File: config.mk
export PLATFORM = asap7
export DESIGN_NAME = dp_ram_port_arbiter
export DESIGN_NICKNAME = d
export VERILOG_FILES = /design/src/rtl/dp_ram_port_arbiter.sv
export SDC_FILE = /design/constraint.sdc
export NUM_CORES = 1
export LEC_CHECK = 0
export ABC_AREA = 1
export BUFFER_PORTS_ARGS = -buffer_cell BUFx2_ASAP7_75t_R
export CORE_MARGIN = 2
export CORE_UTILIZATION = 40
export CORNER = TC
export DETAILED_ROUTE_END_ITERATION = 8
export GPL_TIMING_DRIVEN = 0
export HOLD_SLACK_MARGIN = 10.0
export PLACE_DENSITY = 0.76
export SKIP_CTS_REPAIR_TIMING = 1
export SLEW_MARGIN = 5
export SYNTH_ARGS = -nofsm -noshare
export SYNTH_HDL_FRONTEND = slang
export SYNTH_SLANG_ARGS = --single-unit
File: constraint.sdc
# times in ps, capacitances in fF
create_clock -name clk -period 855 [get_ports clk]
set_clock_uncertainty 10 [all_clocks]
set_input_delay 0 -clock clk [delete_from_list [all_inputs] [get_ports clk]]
set_output_delay 0 -clock clk [all_outputs]
set_load 0.5 [all_outputs]
File: src/rtl/dp_ram_port_arbiter.sv
// Round-robin arbiter and sequencer for port A of the dual-port block RAM.
// Shares the single RAM port between NUM_REQ requesters with valid/ready
// handshakes. Supports locked bursts capped at MAX_BURST beats. Read data
// returns tagged with the requester ID, aligned to the RAM's 2-stage read latency.
module dp_ram_port_arbiter #(
    parameter int NUM_REQ    = 4,
    parameter int NUM_COL    = 4,
    parameter int COL_WIDTH  = 8,
    parameter int ADDR_WIDTH = 10,
    parameter int DATA_WIDTH = NUM_COL * COL_WIDTH,
    parameter int ID_WIDTH   = (NUM_REQ > 1) ? $clog2(NUM_REQ) : 1,
    parameter int MAX_BURST  = 16
) (
    input  logic                            clk,
    input  logic                            reset_n,
    input  logic [NUM_REQ-1:0]              req_valid,
    output logic [NUM_REQ-1:0]              req_ready,
    input  logic [NUM_REQ-1:0]              req_lock,
    input  logic [NUM_REQ*NUM_COL-1:0]      req_we,
    input  logic [NUM_REQ*ADDR_WIDTH-1:0]   req_addr,
    input  logic [NUM_REQ*DATA_WIDTH-1:0]   req_wdata,
    output logic                            ram_en,
    output logic                            ram_reset,
    output logic [NUM_COL-1:0]              ram_wr_en,
    output logic [ADDR_WIDTH-1:0]           ram_addr,
    output logic [DATA_WIDTH-1:0]           ram_din,
    input  logic [DATA_WIDTH-1:0]           ram_dout,
    output logic                            rsp_valid,
    output logic [ID_WIDTH-1:0]             rsp_id,
    output logic [DATA_WIDTH-1:0]           rsp_rdata
);

    localparam int CNT_WIDTH = $clog2(MAX_BURST + 1);

    // state  | meaning
    // IDLE   | round-robin search from ptr over all requesters
    // LOCKED | only the owner may be granted; burst_cnt beats taken so far
    typedef enum logic {IDLE, LOCKED} state_t;

    state_t                 state, state_nxt;
    logic [ID_WIDTH-1:0]    ptr, ptr_nxt;
    logic [ID_WIDTH-1:0]    owner, owner_nxt;
    logic [CNT_WIDTH-1:0]   burst_cnt, burst_cnt_nxt;
    logic [ID_WIDTH-1:0]    grant_idx;
    logic                   found;
    int                     idx;
    logic [ID_WIDTH-1:0]    idx_w;
    logic                   accept;
    logic                   sel_lock;
    logic [NUM_COL-1:0]     sel_we;
    logic                   is_read;
    logic [2:0]             rd_vld;
    logic [2:0][ID_WIDTH-1:0] rd_id;

    function automatic logic [ID_WIDTH-1:0] wrap_inc(input logic [ID_WIDTH-1:0] i);
        return (int'(i) == NUM_REQ - 1) ? '0 : i + 1'b1;
    endfunction

    // The RAM pipeline must always advance so ram_reset can flush dout_a.
    assign ram_en    = 1'b1;
    assign rsp_rdata = ram_dout;
    assign rsp_valid = rd_vld[2];
    assign rsp_id    = rd_id[2];

    assign accept   = |(req_valid & req_ready);
    assign sel_lock = req_lock[grant_idx];
    assign sel_we   = req_we[grant_idx*NUM_COL +: NUM_COL];
    assign is_read  = accept && (sel_we == '0);

    // Grant selection; ram_reset doubles as the registered in-reset flag so
    // the first grant comes only after reset_n has been sampled high.
    always_comb begin
        req_ready = '0;
        grant_idx = '0;
        found     = 1'b0;
        idx       = 0;
        idx_w     = '0;
        if (!ram_reset) begin
            if (state == LOCKED) begin
                grant_idx        = owner;
                req_ready[owner] = req_valid[owner];
            end else begin
                for (int k = 0; k < NUM_REQ; k++) begin
                    idx = int'(ptr) + k;
                    if (idx >= NUM_REQ) idx = idx - NUM_REQ;
                    idx_w = ID_WIDTH'(idx);
                    if (!found && req_valid[idx_w]) begin
                        found            = 1'b1;
                        grant_idx        = idx_w;
                        req_ready[idx_w] = 1'b1;
                    end
                end
            end
        end
    end

    // Next-state, pointer and burst bookkeeping on accepted beats.
    always_comb begin
        state_nxt     = state;
        ptr_nxt       = ptr;
        owner_nxt     = owner;
        burst_cnt_nxt = burst_cnt;
        if (accept) begin
            case (state)
                IDLE: begin
                    ptr_nxt = wrap_inc(grant_idx);
                    if (sel_lock && (MAX_BURST > 1)) begin
                        state_nxt     = LOCKED;
                        owner_nxt     = grant_idx;
                        burst_cnt_nxt = CNT_WIDTH'(1);
                    end
                end
                LOCKED: begin
                    burst_cnt_nxt = burst_cnt + 1'b1;
                    if (!sel_lock || (burst_cnt_nxt == CNT_WIDTH'(MAX_BURST))) begin
                        state_nxt = IDLE;
                        ptr_nxt   = wrap_inc(owner);
                    end
                end
                default: state_nxt = IDLE;
            endcase
        end
    end

    // FSM state register.
    always_ff @(posedge clk) begin
        if (!reset_n) begin
            state     <= IDLE;
            ptr       <= '0;
            owner     <= '0;
            burst_cnt <= '0;
        end else begin
            state     <= state_nxt;
            ptr       <= ptr_nxt;
            owner     <= owner_nxt;
            burst_cnt <= burst_cnt_nxt;
        end
    end

    // RAM command registers; address and data hold when idle.
    always_ff @(posedge clk) begin
        ram_reset <= !reset_n;
        if (!reset_n) begin
            ram_wr_en <= '0;
            ram_addr  <= '0;
            ram_din   <= '0;
        end else if (accept) begin
            ram_wr_en <= sel_we;
            ram_addr  <= req_addr[grant_idx*ADDR_WIDTH +: ADDR_WIDTH];
            ram_din   <= req_wdata[grant_idx*DATA_WIDTH +: DATA_WIDTH];
        end else begin
            ram_wr_en <= '0;
        end
    end

    // Read tag pipeline matching the command register plus the RAM's two stages.
    always_ff @(posedge clk) begin
        if (!reset_n) begin
            rd_vld <= '0;
            rd_id  <= '0;
        end else begin
            rd_vld <= {rd_vld[1:0], is_read};
            rd_id  <= {rd_id[1:0], grant_idx};
        end
    end

endmodule

Yosys cells after proc, flatten, opt, wreduce, memory -nomap -nowiden:

Index checks and enable logic that the tools add are counted.

* register bits after elaboration: 66
* input port bits: 226

* add/sub/neg operators: 10
* multiply operators: 1
* $lt $le $gt $ge: 15
* equal/unequal tests: 5
* shifts and indexed selects: 3
* multiplexer cells: 70
* bitwise logic cells: 6
* reductions and logical operators: 21

Operators with widths (count)
* indexed part select 128 x 8 -> 32 bit: 1
* two-way mux 4 bit: 12
* two-way mux 2 bit: 21
* indexed part select 40 x 7 -> 10 bit: 1
* two-way mux 1 bit: 22
* < comparator 2 x 3 -> 1 bit, second input constant: 6
* indexed part select 16 x 5 -> 4 bit: 1
* binary-select mux 1 bit (select 2 bit): 6
* OR 4 bit: 3
* demux 1 bit (select 2 bit): 5
* greater-or-equal comparator 2 x 1 -> 1 bit, second input constant: 5
* case mux 5 bit (2 select lines): 1
* greater-or-equal comparator 3 bit, second input constant: 3
* logical AND 1 bit: 9
* bitwise AND 4 bit: 2
* subtractor 2 x 1 -> 2 bit, second input constant: 4
* adder 2 x 2 -> 3 bit, second input constant: 2
* AND reduction 2 bit: 3
* adder 5 x 1 -> 5 bit, second input constant: 1
* == test 5 bit, second input constant: 1
* zero test 1 bit: 5
* multiplier 2 x 3 -> 5 bit, second input constant: 1
* two-way mux 5 bit: 1
* adder 2 x 1 -> 2 bit, second input constant: 2
* 12 further kinds: 13

Logic depth before layout (Yosys ltp):

Gate-level depths: netlist of run 1.

* depth after elaboration: 30
* mapped depth: 19

Least setup slack after synthesis of run 1:

OpenSTA, ideal clock, no wires.

* kind: reg-to-reg
* start: register ptr[0]
* end: register ram_addr[0]
* setup time: 20.1 ps
* arrival: 399.5 ps
* data required time: 824.9 ps
* slack: 425.4 ps
* stages on the path, launching flop included: 20
* path buffers: 4
* path through: DFFHQNx1 > BUFx6f > INVx4 > BUFx12f > NAND2x2 > AOI21x1 > NOR2x2 > INVx4 > AOI21x1 > NAND2x2 > NOR2x1 > OAI21x1 > NAND2x2 > NOR2x2 > NAND2x2 > INVx3 > BUFx12f > BUFx12f > AO21x1 > NOR2x2

* longest elaborated chain between the ends: 26

RTL lines
* start: declaration: line 41 `logic [ID_WIDTH-1:0] ptr, ptr_nxt;`
* start signal: assignment: line 134 `ptr <= ptr_nxt;`
* parallel branches: the longest is 21 deep, another holds greater-or-equal comparator 2 x 3 -> 1 bit
* two-way mux 4 bit *: line 87 `if (!found && req_valid[idx_w]) begin`
* two-way mux 4 bit *: line 79 `if (state == LOCKED) begin`
* two-way mux 4 bit *: line 78 `if (!ram_reset) begin`
* named net req_ready[3]: line 17 `output logic [NUM_REQ-1:0] req_ready,`
* bitwise AND 4 bit *: line 65 `assign accept = |(req_valid & req_ready);`
* OR reduction 4 bit *: line 65
* end signal: assignment: line 149 `ram_addr <= req_addr[grant_idx*ADDR_WIDTH +: ADDR_WIDTH];`
* end: declaration: line 25 `output logic [ADDR_WIDTH-1:0] ram_addr,`

Mark *: on every way through the listed nets, which the timed path passes. The select of a mux whose other input is x is not followed.
A chain may end at the register's enable or synchronous reset.

Worst setup path after layout of run 1:

* start: register ptr[0]
* end: register rd_vld[0]

* longest elaborated chain between the ends: 27

RTL lines
* greater-or-equal comparator 2 x 3 -> 1 bit or subtractor 2 x 1 -> 2 bit (tied branches): line 85 `if (idx >= NUM_REQ) idx = idx - NUM_REQ;`
* two-way mux 2 bit: line 85
* two-way mux 2 bit: line 79
* two-way mux 2 bit: line 78
* binary-select mux 1 bit (select 2 bit): line 87
* two-way mux 1 bit (not written as such): line 87
* two-way mux 1 bit: line 87
* two-way mux 1 bit: line 79
* [... 11 more ...]
* zero test 1 bit: line 87
* logical AND 1 bit: line 87
* two-way mux 2 bit or two-way mux 4 bit (tied branches): line 87
* two-way mux 2 bit or two-way mux 4 bit (tied branches): line 79
* two-way mux 2 bit or two-way mux 4 bit (tied branches): line 78
* indexed part select 16 x 5 -> 4 bit or bitwise AND 4 bit (tied branches): line 67, 65
* zero test 4 bit or OR reduction 4 bit (tied branches): line 68, 65
* logical AND 1 bit *: line 68 `assign is_read = accept && (sel_we == '0);`
* end signal: assignment: line 162 `rd_vld <= {rd_vld[1:0], is_read};`
* end: declaration: line 52 `logic [2:0] rd_vld;`

Every way passes the cells marked *; elsewhere a longest branch is shown, timed or not. The select of a mux whose other input is x is not followed.

==> qor.txt, run 1 <==
Total negative setup slack -> 0 ps
Congestion Overflow GR -> 0
Most common cell in the netlist -> NAND2x1
Rel. slew slack -> 0.686
Crit-path cells -> BUFx6f -> INVx4 -> BUFx12f -> NAND2x2 -> AOI21x1 -> NOR2x2 -> INVx4 -> AOI21x1 -> AOI21x1 -> OAI21x1 -> BUFx2 -> BUFx2 -> AO21x1 -> BUFx2 -> AOI22x1 -> BUFx2 -> BUFx2 -> BUFx2 -> NAND2x1 -> BUFx2 -> NOR2x1 -> BUFx2
Leak -> 113 nW
Setup violators final -> 0
Max-cap violations -> 0
DR DRC count -> 0
Final Cycle Share -> 0.678
Slew @ Worst Pin -> 100 ps
Critical path data required time -> 905 ps
Input/output buffers -> 278
Total GRT Usage -> 0.0913
Gpl congestion -> 0.561
Cts bufs inserted -> 9
Leading area contributor after synthesis -> DFFHQNx1
Mean Syn Cell Area -> 0.106 um^2
Vias in the first global route -> 7220
Cells after synthesis -> 822
Detail Route Antenna Nets -> 0
Final hold vios -> 0
Syn Nets -> 1048
Most used cell, CP -> BUFx2
Sequential fraction of the synthesis area -> 0.221
Top_reg_cell synth -> DFFHQNx1
Core Box Area -> 214 um^2
Slew Viols, Final -> 0
Hold Path Class -> input pin to flop
Startpoint types -> flop
Die Y -> 18.7 um
Synth Warn # -> 1
Crit path max-delay cell type -> DFFHQNx1
Yosys cell types -> 30
Vias per cell -> 6.07
Num rows -> 54
Initial core utilization -> 0.406
Area grow syn2layout -> 50.4%
Clk slew on worst S/H paths -> 28 ps
Synth Cell Area -> 87.0 um^2
Delay of the slowest cell on the worst path -> 59 ps
Ratio of cells with drive above 1 in the final layout -> 0.537
Htree depth -> 3
Largest delay contributor family on the critical path -> buffers and inverters
First-pass GRT wire length -> 4030 um
Dpl hpwl -> 2370 um
CP arrival -> 631 ps
Bufs and invs on worst path -> 12
Crit path kind -> flop to flop
# diodes -> 0
Area contributors post-synth -> DFFHQNx1 (22%), NAND2x1 (17%), AO21x1 (14%)
Via count -> 8933
Worst slack on hold paths -> 8.28 ps
Largest net degree at the start of global routing -> 13
WL per Instance -> 2.09 um
Total wire length -> 3080 um
Fmax -> 1720 MHz
DRT iter0 DRCs -> 136
Final Power -> 1.17 mW
#FFs+latches synth -> 66
Worst-Skew Late Latency -> 65 ps
Die Wd -> 18.7 um
Die area -> 351 um^2
CP endpoint kind -> flop
Synth async-reset ratio -> 0
IO Count -> 313
PwrDens -> 8940 nW/um^2
CTS Buffer Depth -> 2
Crit path time final -> 580 ps
Final Net Count -> 1584
CTS tree -> built
TritonRoute pass-1 iters -> 4
Yosys top cell area share -> 0.221
Most frequent cells after synthesis -> NAND2x1 (169), AO21x1 (142), INVx1 (79), BUFx2 (74), DFFHQNx1 (66)
RSZ-0062 raised after global routing -> no
Root buffer cell -> BUFx4
Worst vdd ir -> 2.55 mV
Outcome -> finished, final reports clean
Worst-path fanout max -> 10
Total clock sinks -> 66
[flip-flops by register name, summed over array words and instances, names as in the netlist]
signal and count:
burst_cnt 5, owner 2, ram_addr 10, state 1
ram_reset 1, rd_id 4, rsp_id 2, ram_wr_en 4
ram_din 32, rd_vld 3, ptr 2
[worst paths after layout]
path | cells after the start | from | end | slack (ps)
min reg2reg | 1 | rd_vld[0] | rd_vld[1] | 34
max reg2reg | 22 | ptr[0] | rd_vld[0] | 275
min | 7 | req_lock[1] | ptr[1] | 8
max | 22 | ptr[0] | rd_vld[0] | 275
[through the flow]
step	cell area (um^2)	setup WS (ps)	std cells	utilization
final	131	275	1471	0.611
after floorplan	87.0	425	822	-
after detailed placement	110	377	1208	0.515
after global routing	131	258	1471	0.611
after CTS	113	369	1224	0.527
after global placement	110	380	1208	0.515
[worst reg2reg max path, stage by stage (launching register included)]
cell	delay, ps
DFFHQNx1	59
BUFx6f	26
INVx4	12
BUFx12f	21
NAND2x2	14
AOI21x1	16
NOR2x2	28
INVx4	19
AOI21x1	36
AOI21x1	18
OAI21x1	31
BUFx2	51
BUFx2	53
AO21x1	29
BUFx2	20
AOI22x1	10
BUFx2	24
BUFx2	20
BUFx2	20
NAND2x1	10
BUFx2	19
NOR2x1	10
BUFx2	20
[report_power, final]
| group | switching [mW] | internal [mW] |
|---|---|---|
| Sequential | 0.0153 | 0.150 |
| Clock | 0.0374 | 0.0508 |
| Combinational | 0.471 | 0.444 |
[kinds of logic (layout without fill, tap and decap cells)]
| kind of cell | Yosys count | in the layout | synth area share |
|---|---|---|---|
| compound gates | 207 | 207 | 0.231 |
| xor+xnor | 3 | 3 | 0.00553 |
| buf+inv | 170 | 711 | 0.130 |
| flops | 66 | 66 | 0.221 |
| other cells | 1 | 1 | 0.000503 |
| simple gates | 375 | 375 | 0.412 |
[final cells by class]
| cell class | count | area, um^2 |
|---|---|---|
| plain buffers | 86 | 7.44 |
| multi-input cells | 585 | 56.4 |
| clock buffers | 13 | 2.11 |
| fillers | 1113 | 83.4 |
| well taps | 108 | 3.15 |
| clock inverters | 3 | 0.262 |
| tie cells | 1 | 0.0437 |
| inverters | 84 | 3.83 |
| repair buffers | 525 | 38.3 |
| flip-flops and latches | 66 | 19.2 |
[per-layer routing]
layer | wire length [um] | vias to the layer above | track usage
M1 | - | 3642 | -
M2 | 1040 | 4418 | 0.199
M3 | 1370 | 665 | 0.162
M4 | 376 | 208 | 0.0373
M5 | 295 | 0 | 0.0533
M6 | 0 | 0 | 0
M7 | 0 | - | 0
[cell usage in the layout, fill, tap and decap left out, types with 2 or more instances in the layout]
cell type / count
AND2x2: 49
AND3x1: 49
AO21x1: 142
AOI21x1: 28
AOI22x1: 3
BUFx12f: 5
BUFx2: 599
BUFx24: 2
BUFx3: 5
BUFx4: 9
BUFx6f: 2
DFFHQNx1: 66
INVx1: 79
INVx3: 4
INVx4: 2
NAND2x1: 169
NAND2x2: 6
NAND3x1: 7
NOR2x1: 56
NOR2x2: 33
NOR3x1: 3
OA21x2: 6
OAI21x1: 25
OAI22x1: 2
XOR2x2: 2
(Power assumes the default switching activity.)
==> run 2, diff against run 1 <==
==> constraint.sdc (replaced) <==
# times in ps, capacitances in fF
create_clock -name clk -period 540 [get_ports clk]
set_clock_uncertainty 10 [all_clocks]
set_input_delay 0 -clock clk [delete_from_list [all_inputs] [get_ports clk]]
set_output_delay 0 -clock clk [all_outputs]
set_load 0.5 [all_outputs]
==> run 2 against run 1 <==
  * First-iteration DRC count decreased by 29%
  * Core utilization about the same
  * Setup slack got worse by 260 ps
  * Global-route usage unchanged
  * Via count increased by 0.55%
  * The flow now finishes with violations (hold timing)
==> qor.txt, run 2 (synthesis gave the netlist of run 1 again) <==
Outcome -> finished with violations
Failing checks -> hold timing
Cts bufs inserted -> 9
Int Power -> 991 uW
Top flop regs -> ram_din: 32 flops, ram_addr: 10 flops, burst_cnt: 5 flops
Htree depth -> 3
Worst slack on hold paths -> -3.54 ps
WL per Instance -> 2.11 um
Crit-path cells -> BUFx6f -> INVx3 -> OAI21x1 -> NOR2x2 -> NOR2x2 -> INVx4 -> NOR2x1 -> AOI21x1 -> NAND2x1 -> OAI21x1 -> NAND2x1 -> BUFx3 -> BUFx2 -> NAND2x1 -> AND3x1 -> BUFx2 -> NOR2x2 -> BUFx2
Largest net degree at the start of global routing -> 13
Vias per cell -> 6.11
Vias in the first global route -> 7220
DR DRC count -> 0
Final std cells w/o fill -> 1470
DRT iter0 DRCs -> 96
# diodes -> 0
M3 WL -> 1400 um
IO Count -> 313
Die Y -> 18.7 um
CTS tree -> built
Largest register FFs -> 32
CTS Buffer Depth -> 2
Final hold vios -> 1
Most frequent cells in the layout -> BUFx2 (598), NAND2x1 (169), AO21x1 (142)
Startpoint types -> flop
Worst vdd ir -> 3.93 mV
Cell Area, Placed -> 110 um^2
Critical path data required time -> 591 ps
Clock power share -> 0.077
Total negative setup slack -> 0 ps
First-pass GRT wire length -> 4030 um
Clk slew on worst S/H paths -> 26 ps
Hold Path Class -> input pin to flop
TritonRoute pass-1 iters -> 4
Dpl hpwl -> 2370 um
Worst-Skew Late Latency -> 65 ps
Core Box Area -> 214 um^2
Input/output buffers -> 278
Gpl congestion -> 0.561
CP endpoint kind -> flop
Gate power share -> 0.779
Reg power frac -> 0.144
Detail Route Antenna Nets -> 0
Slew @ Worst Pin -> 101 ps
Num rows -> 54
Crit path max-delay cell type -> DFFHQNx1
Die area -> 351 um^2
Fmax -> 1920 MHz
M4 WL post-DR -> 385 um
Root buffer cell -> BUFx4
Delay of the slowest cell on the worst path -> 56 ps
Rel. slew slack -> 0.685
Final Net Count -> 1583
Total wire length -> 3110 um
Filler cells -> 1093
Dpl cells -> 1208
Setup violators final -> 0
Max-cap violations -> 0
Die Wd -> 18.7 um
Total clock sinks -> 66
PwrDens -> 13900 nW/um^2
Total GRT Usage -> 0.0913
Crit path time final -> 521 ps
NetSw -> 820 uW
Final Cycle Share -> 0.965
Via count -> 8982
M2 wire length -> 1020 um
Leak -> 113 nW
Slew Viols, Final -> 0
Most common cell after layout, fill and taps aside -> BUFx2
Biggest register -> ram_din
Design Area, Final -> 131 um^2
CP arrival -> 572 ps
Area grow syn2layout -> 50.3%
Sw Ratio -> 0.453
Worst-path fanout max -> 10
Initial core utilization -> 0.406
Congestion Overflow GR -> 0
Ratio of cells with drive above 1 in the final layout -> 0.537
Final Power -> 1.81 mW
Crit path kind -> flop to flop
[run 2: critical path: cells and delay by family (launching register included)]
family	cells	cell delay, ps
buffers and inverters	7	195
DFF	1	56
AOI/OAI and AO/OA	3	60
and+or+nand+nor	8	184
[run 2: power groups by stage]
stage          clock network, mW  registers, mW  logic (mW)
3_3_place_gp                   0          0.267        1.18
6_report                   0.139          0.261        1.41
5_1_grt                    0.145          0.264        1.47
4_1_cts                    0.140          0.261        1.18
3_5_place_dp                   0          0.268        1.18
2_1_floorplan                  0          0.265       0.986
[run 2: cell type report]
class                           instances  area (um^2)  area share
Multi-Input combinational cell        585         56.4       0.432
Inverter                               84         3.83      0.0293
Tie cell                                1       0.0437    0.000335
Clock buffer                           13         2.11      0.0162
Clock inverter                          3        0.262     0.00201
Buffer                                 86         7.44      0.0569
Sequential cell                        66         19.2       0.147
Tap cell                              108         3.15      0.0241
Timing Repair Buffer                  524         38.2       0.292
[run 2: path summary, 6_finish.rpt]
path         startpoint           to  slack [ps]  cells after the start
max              ptr[1]  ram_addr[6]          19                     18
min           req_we[1]    rd_vld[0]          -4                      6
max reg2reg      ptr[1]  ram_addr[6]          19                     18
min reg2reg   rd_vld[0]    rd_vld[1]          35                      1
[run 2: per-stage QoR]
| stage | hold WS [ps] | setup slack [ps] | utilization |
|---|---|---|---|
| after floorplan | -9.54 | 110 | - |
| after global placement | 13.2 | 64.8 | 0.515 |
| after detailed placement | 13.9 | 61.6 | 0.515 |
| after CTS | -59.4 | 54.3 | 0.527 |
| after global routing | -3.86 | -3.45 | 0.610 |
| final | -3.54 | 18.8 | 0.610 |
[run 2: per-layer routing]
layer | global-route usage | vias up | part of all wire
M4 | 0.0373 | 210 | 0.12
M1 | - | 3640 | -
M6 | 0 | 0 | 0
M7 | 0 | - | 0
M5 | 0.0533 | 2 | 0.097
M3 | 0.162 | 685 | 0.45
M2 | 0.199 | 4445 | 0.33
==> run 3, diff against run 2 <==
--- a/config.mk
+++ b/config.mk
@@ -5,7 +5,6 @@
 export SDC_FILE = /design/constraint.sdc
 export NUM_CORES = 1
 export LEC_CHECK = 0
-export ABC_AREA = 1
 export BUFFER_PORTS_ARGS = -buffer_cell BUFx2_ASAP7_75t_R
 export CORE_MARGIN = 2
 export CORE_UTILIZATION = 40
@@ -13,7 +12,7 @@
 export DETAILED_ROUTE_END_ITERATION = 8
 export GPL_TIMING_DRIVEN = 0
 export HOLD_SLACK_MARGIN = 10.0
-export PLACE_DENSITY = 0.76
+export PLACE_DENSITY = 0.79
 export SKIP_CTS_REPAIR_TIMING = 1
 export SLEW_MARGIN = 5
 export SYNTH_ARGS = -nofsm -noshare
==> run 3 against run 2 <==
  * The flow now finishes without violations
  * Flip-flop and latch count unchanged
  * Non-clock buffer count down 34
  * Synthesized cell count down 23%
  * Cell count down 17%
  * Combinational power down 76%
  * Final area down 14%
  * First-iteration DRC count rose to 2.6 times the previous value
  * Global-route usage up 0.90 points
  * Critical path depth down 5
  * Die area down 14%
  * Clock power down 17%
  * Core utilization up 2.4 points
  * Largest power group unchanged
==> qor.txt, run 3 <==
RSZ-0062 raised after global routing -> no
CP endpoint kind -> flop
#FFs+latches synth -> 66
Clk slew on worst S/H paths -> 24 ps
Crit path kind -> flop to flop
Hold path cells -> 5
Area contributors post-synth -> DFFHQNx1 (27%), AND2x2 (17%), AO221x1 (9.5%)
Worst-path fanout max -> 10
Max-cap violations -> 0
Multi-input gate area -> 41.8 um^2
Total negative setup slack -> 0 ps
Slew Viols, Final -> 0
Register Area -> 19.2 um^2
Ratio of cells with drive above 1 in the final layout -> 0.680
Total clock sinks -> 66
Most common cell after layout, fill and taps aside -> BUFx2
Cts bufs inserted -> 9
Vias per cell -> 6.74
Yosys top cell area share -> 0.267
Die Y -> 17.4 um
Synth Cell Area -> 72.1 um^2
Crit path time final -> 435 ps
First-pass GRT wire length -> 3780 um
Worst-Skew Late Latency -> 64 ps
# diodes -> 0
CTS tree -> built
Top_reg_cell synth -> DFFHQNx1
Syn Nets -> 855
Leak -> 109 nW
Hold Path Class -> input pin to flop
Outcome -> finished, final reports clean
IO Count -> 313
Fmax -> 2300 MHz
Die Wd -> 17.4 um
Gpl congestion -> 0.575
Cells after synthesis -> 629
CTS Buffer Depth -> 2
Root buffer cell -> BUFx4
Total wire length -> 2870 um
Initial core utilization -> 0.408
Area grow syn2layout -> 55.3%
Final Net Count -> 1348
Largest register FFs -> 32
Vias in the first global route -> 6568
Detail Route Antenna Nets -> 0
Final Cycle Share -> 0.805
Biggest register -> ram_din
WL per Instance -> 2.35 um
Slew @ Worst Pin -> 97.0 ps
Startpoint types -> flop
Core Box Area -> 176 um^2
Rel. slew slack -> 0.697
M4 WL post-DR -> 428 um
M2 wire length -> 911 um
Final Power -> 665 uW
Largest net degree at the start of global routing -> 13
Critical path data required time -> 583 ps
Total GRT Usage -> 0.100
Design Area, Final -> 112 um^2
Top flop regs -> ram_din: 32 flops, ram_addr: 10 flops, burst_cnt: 5 flops
Leading area contributor after synthesis -> DFFHQNx1
Most common cell in the netlist -> AND2x2
Via count -> 8251
DRT iter0 DRCs -> 254
Synth async-reset ratio -> 0
Die area -> 303 um^2
CP arrival -> 478 ps
Congestion Overflow GR -> 0
PwrDens -> 5940 nW/um^2
DR DRC count -> 0
Setup violators final -> 0
Mean Syn Cell Area -> 0.115 um^2
Filler cells -> 985
Num rows -> 49
Synth Warn # -> 1
Final hold vios -> 0
Yosys cell types -> 35
Cell Area, Placed -> 95.1 um^2
Input/output buffers -> 277
R2r worst-path depth -> 13
TritonRoute pass-1 iters -> 4
Worst vdd ir -> 1.92 mV
M3 WL -> 1250 um
Most frequent cells in the layout -> BUFx2 (553), AND2x2 (140), INVx1 (66), DFFHQNx1 (66)
Htree depth -> 3
Most frequent cells after synthesis -> AND2x2 (140), BUFx2 (71), DFFHQNx1 (66), INVx1 (66)
Dpl hpwl -> 2190 um
Sequential fraction of the synthesis area -> 0.267
Worst slack on hold paths -> 8.51 ps
run 3: worst max-delay path, stage by stage (launching register included):
cell and delay [ps]:
DFFHQNx1 82, BUFx4f 37, INVx1 20, AND3x1 21, OR4x1 41, AO21x2 33, BUFx6f 24, BUFx4f 26
AO21x1 23, BUFx2 19, OAI21x1 11, BUFx2 23, AND4x1 29, BUFx2 19
run 3: report_power, final:
group | switching, mW | internal, mW
Combinational | 0.151 | 0.194
Clock | 0.0592 | 0.0559
Sequential | 0.0105 | 0.194
Total | 0.221 | 0.444
run 3: worst paths after layout:
| check | endpoint | from | slack [ps] |
|---|---|---|---|
| worst min-delay path | ram_din[24] | req_wdata[24] | 9 |
| worst max-delay path | rd_vld[0] | ptr[1] | 105 |
| worst min register to register | rd_id[3] | rd_id[1] | 39 |
| worst max register to register | rd_vld[0] | ptr[1] | 105 |
run 3: cell type report:
type,count,area share
inverters,66,0.0258
repair buffers,482,0.314
clock inverters,5,0.00365
tie cells,1,0.000391
multi-input cells,402,0.374
clock buffers,11,0.0132
well taps,98,0.0255
plain buffers,94,0.0718
flip-flops and latches,66,0.172
run 3: metal layers:
metal | part of all wire | global-route usage
M2 | 0.32 | 0.205
M3 | 0.44 | 0.170
M4 | 0.15 | 0.0535
M5 | 0.097 | 0.0716
M6 | 0 | 0
M7 | 0 | 0
run 3: through the flow:
step,worst slack (ps),util,std cells
2_1_floorplan,187,-,629
3_3_place_gp,154,0.539,1004
3_5_place_dp,154,0.539,1004
4_1_cts,153,0.550,1020
5_1_grt,94.4,0.634,1225
6_report,105,0.634,1225
run 3: cells by family (layout without fill, tap and decap cells):
family | count (synthesis) | after routing | share of synthesized area
AND/OR/NAND/NOR | 238 | 238 | 0.295
AO/OA/AOI/OAI | 162 | 162 | 0.281
buffers and inverters | 160 | 658 | 0.152
flip-flops | 66 | 66 | 0.267
XOR/XNOR | 2 | 2 | 0.00445
other | 1 | 1 | 0.000607
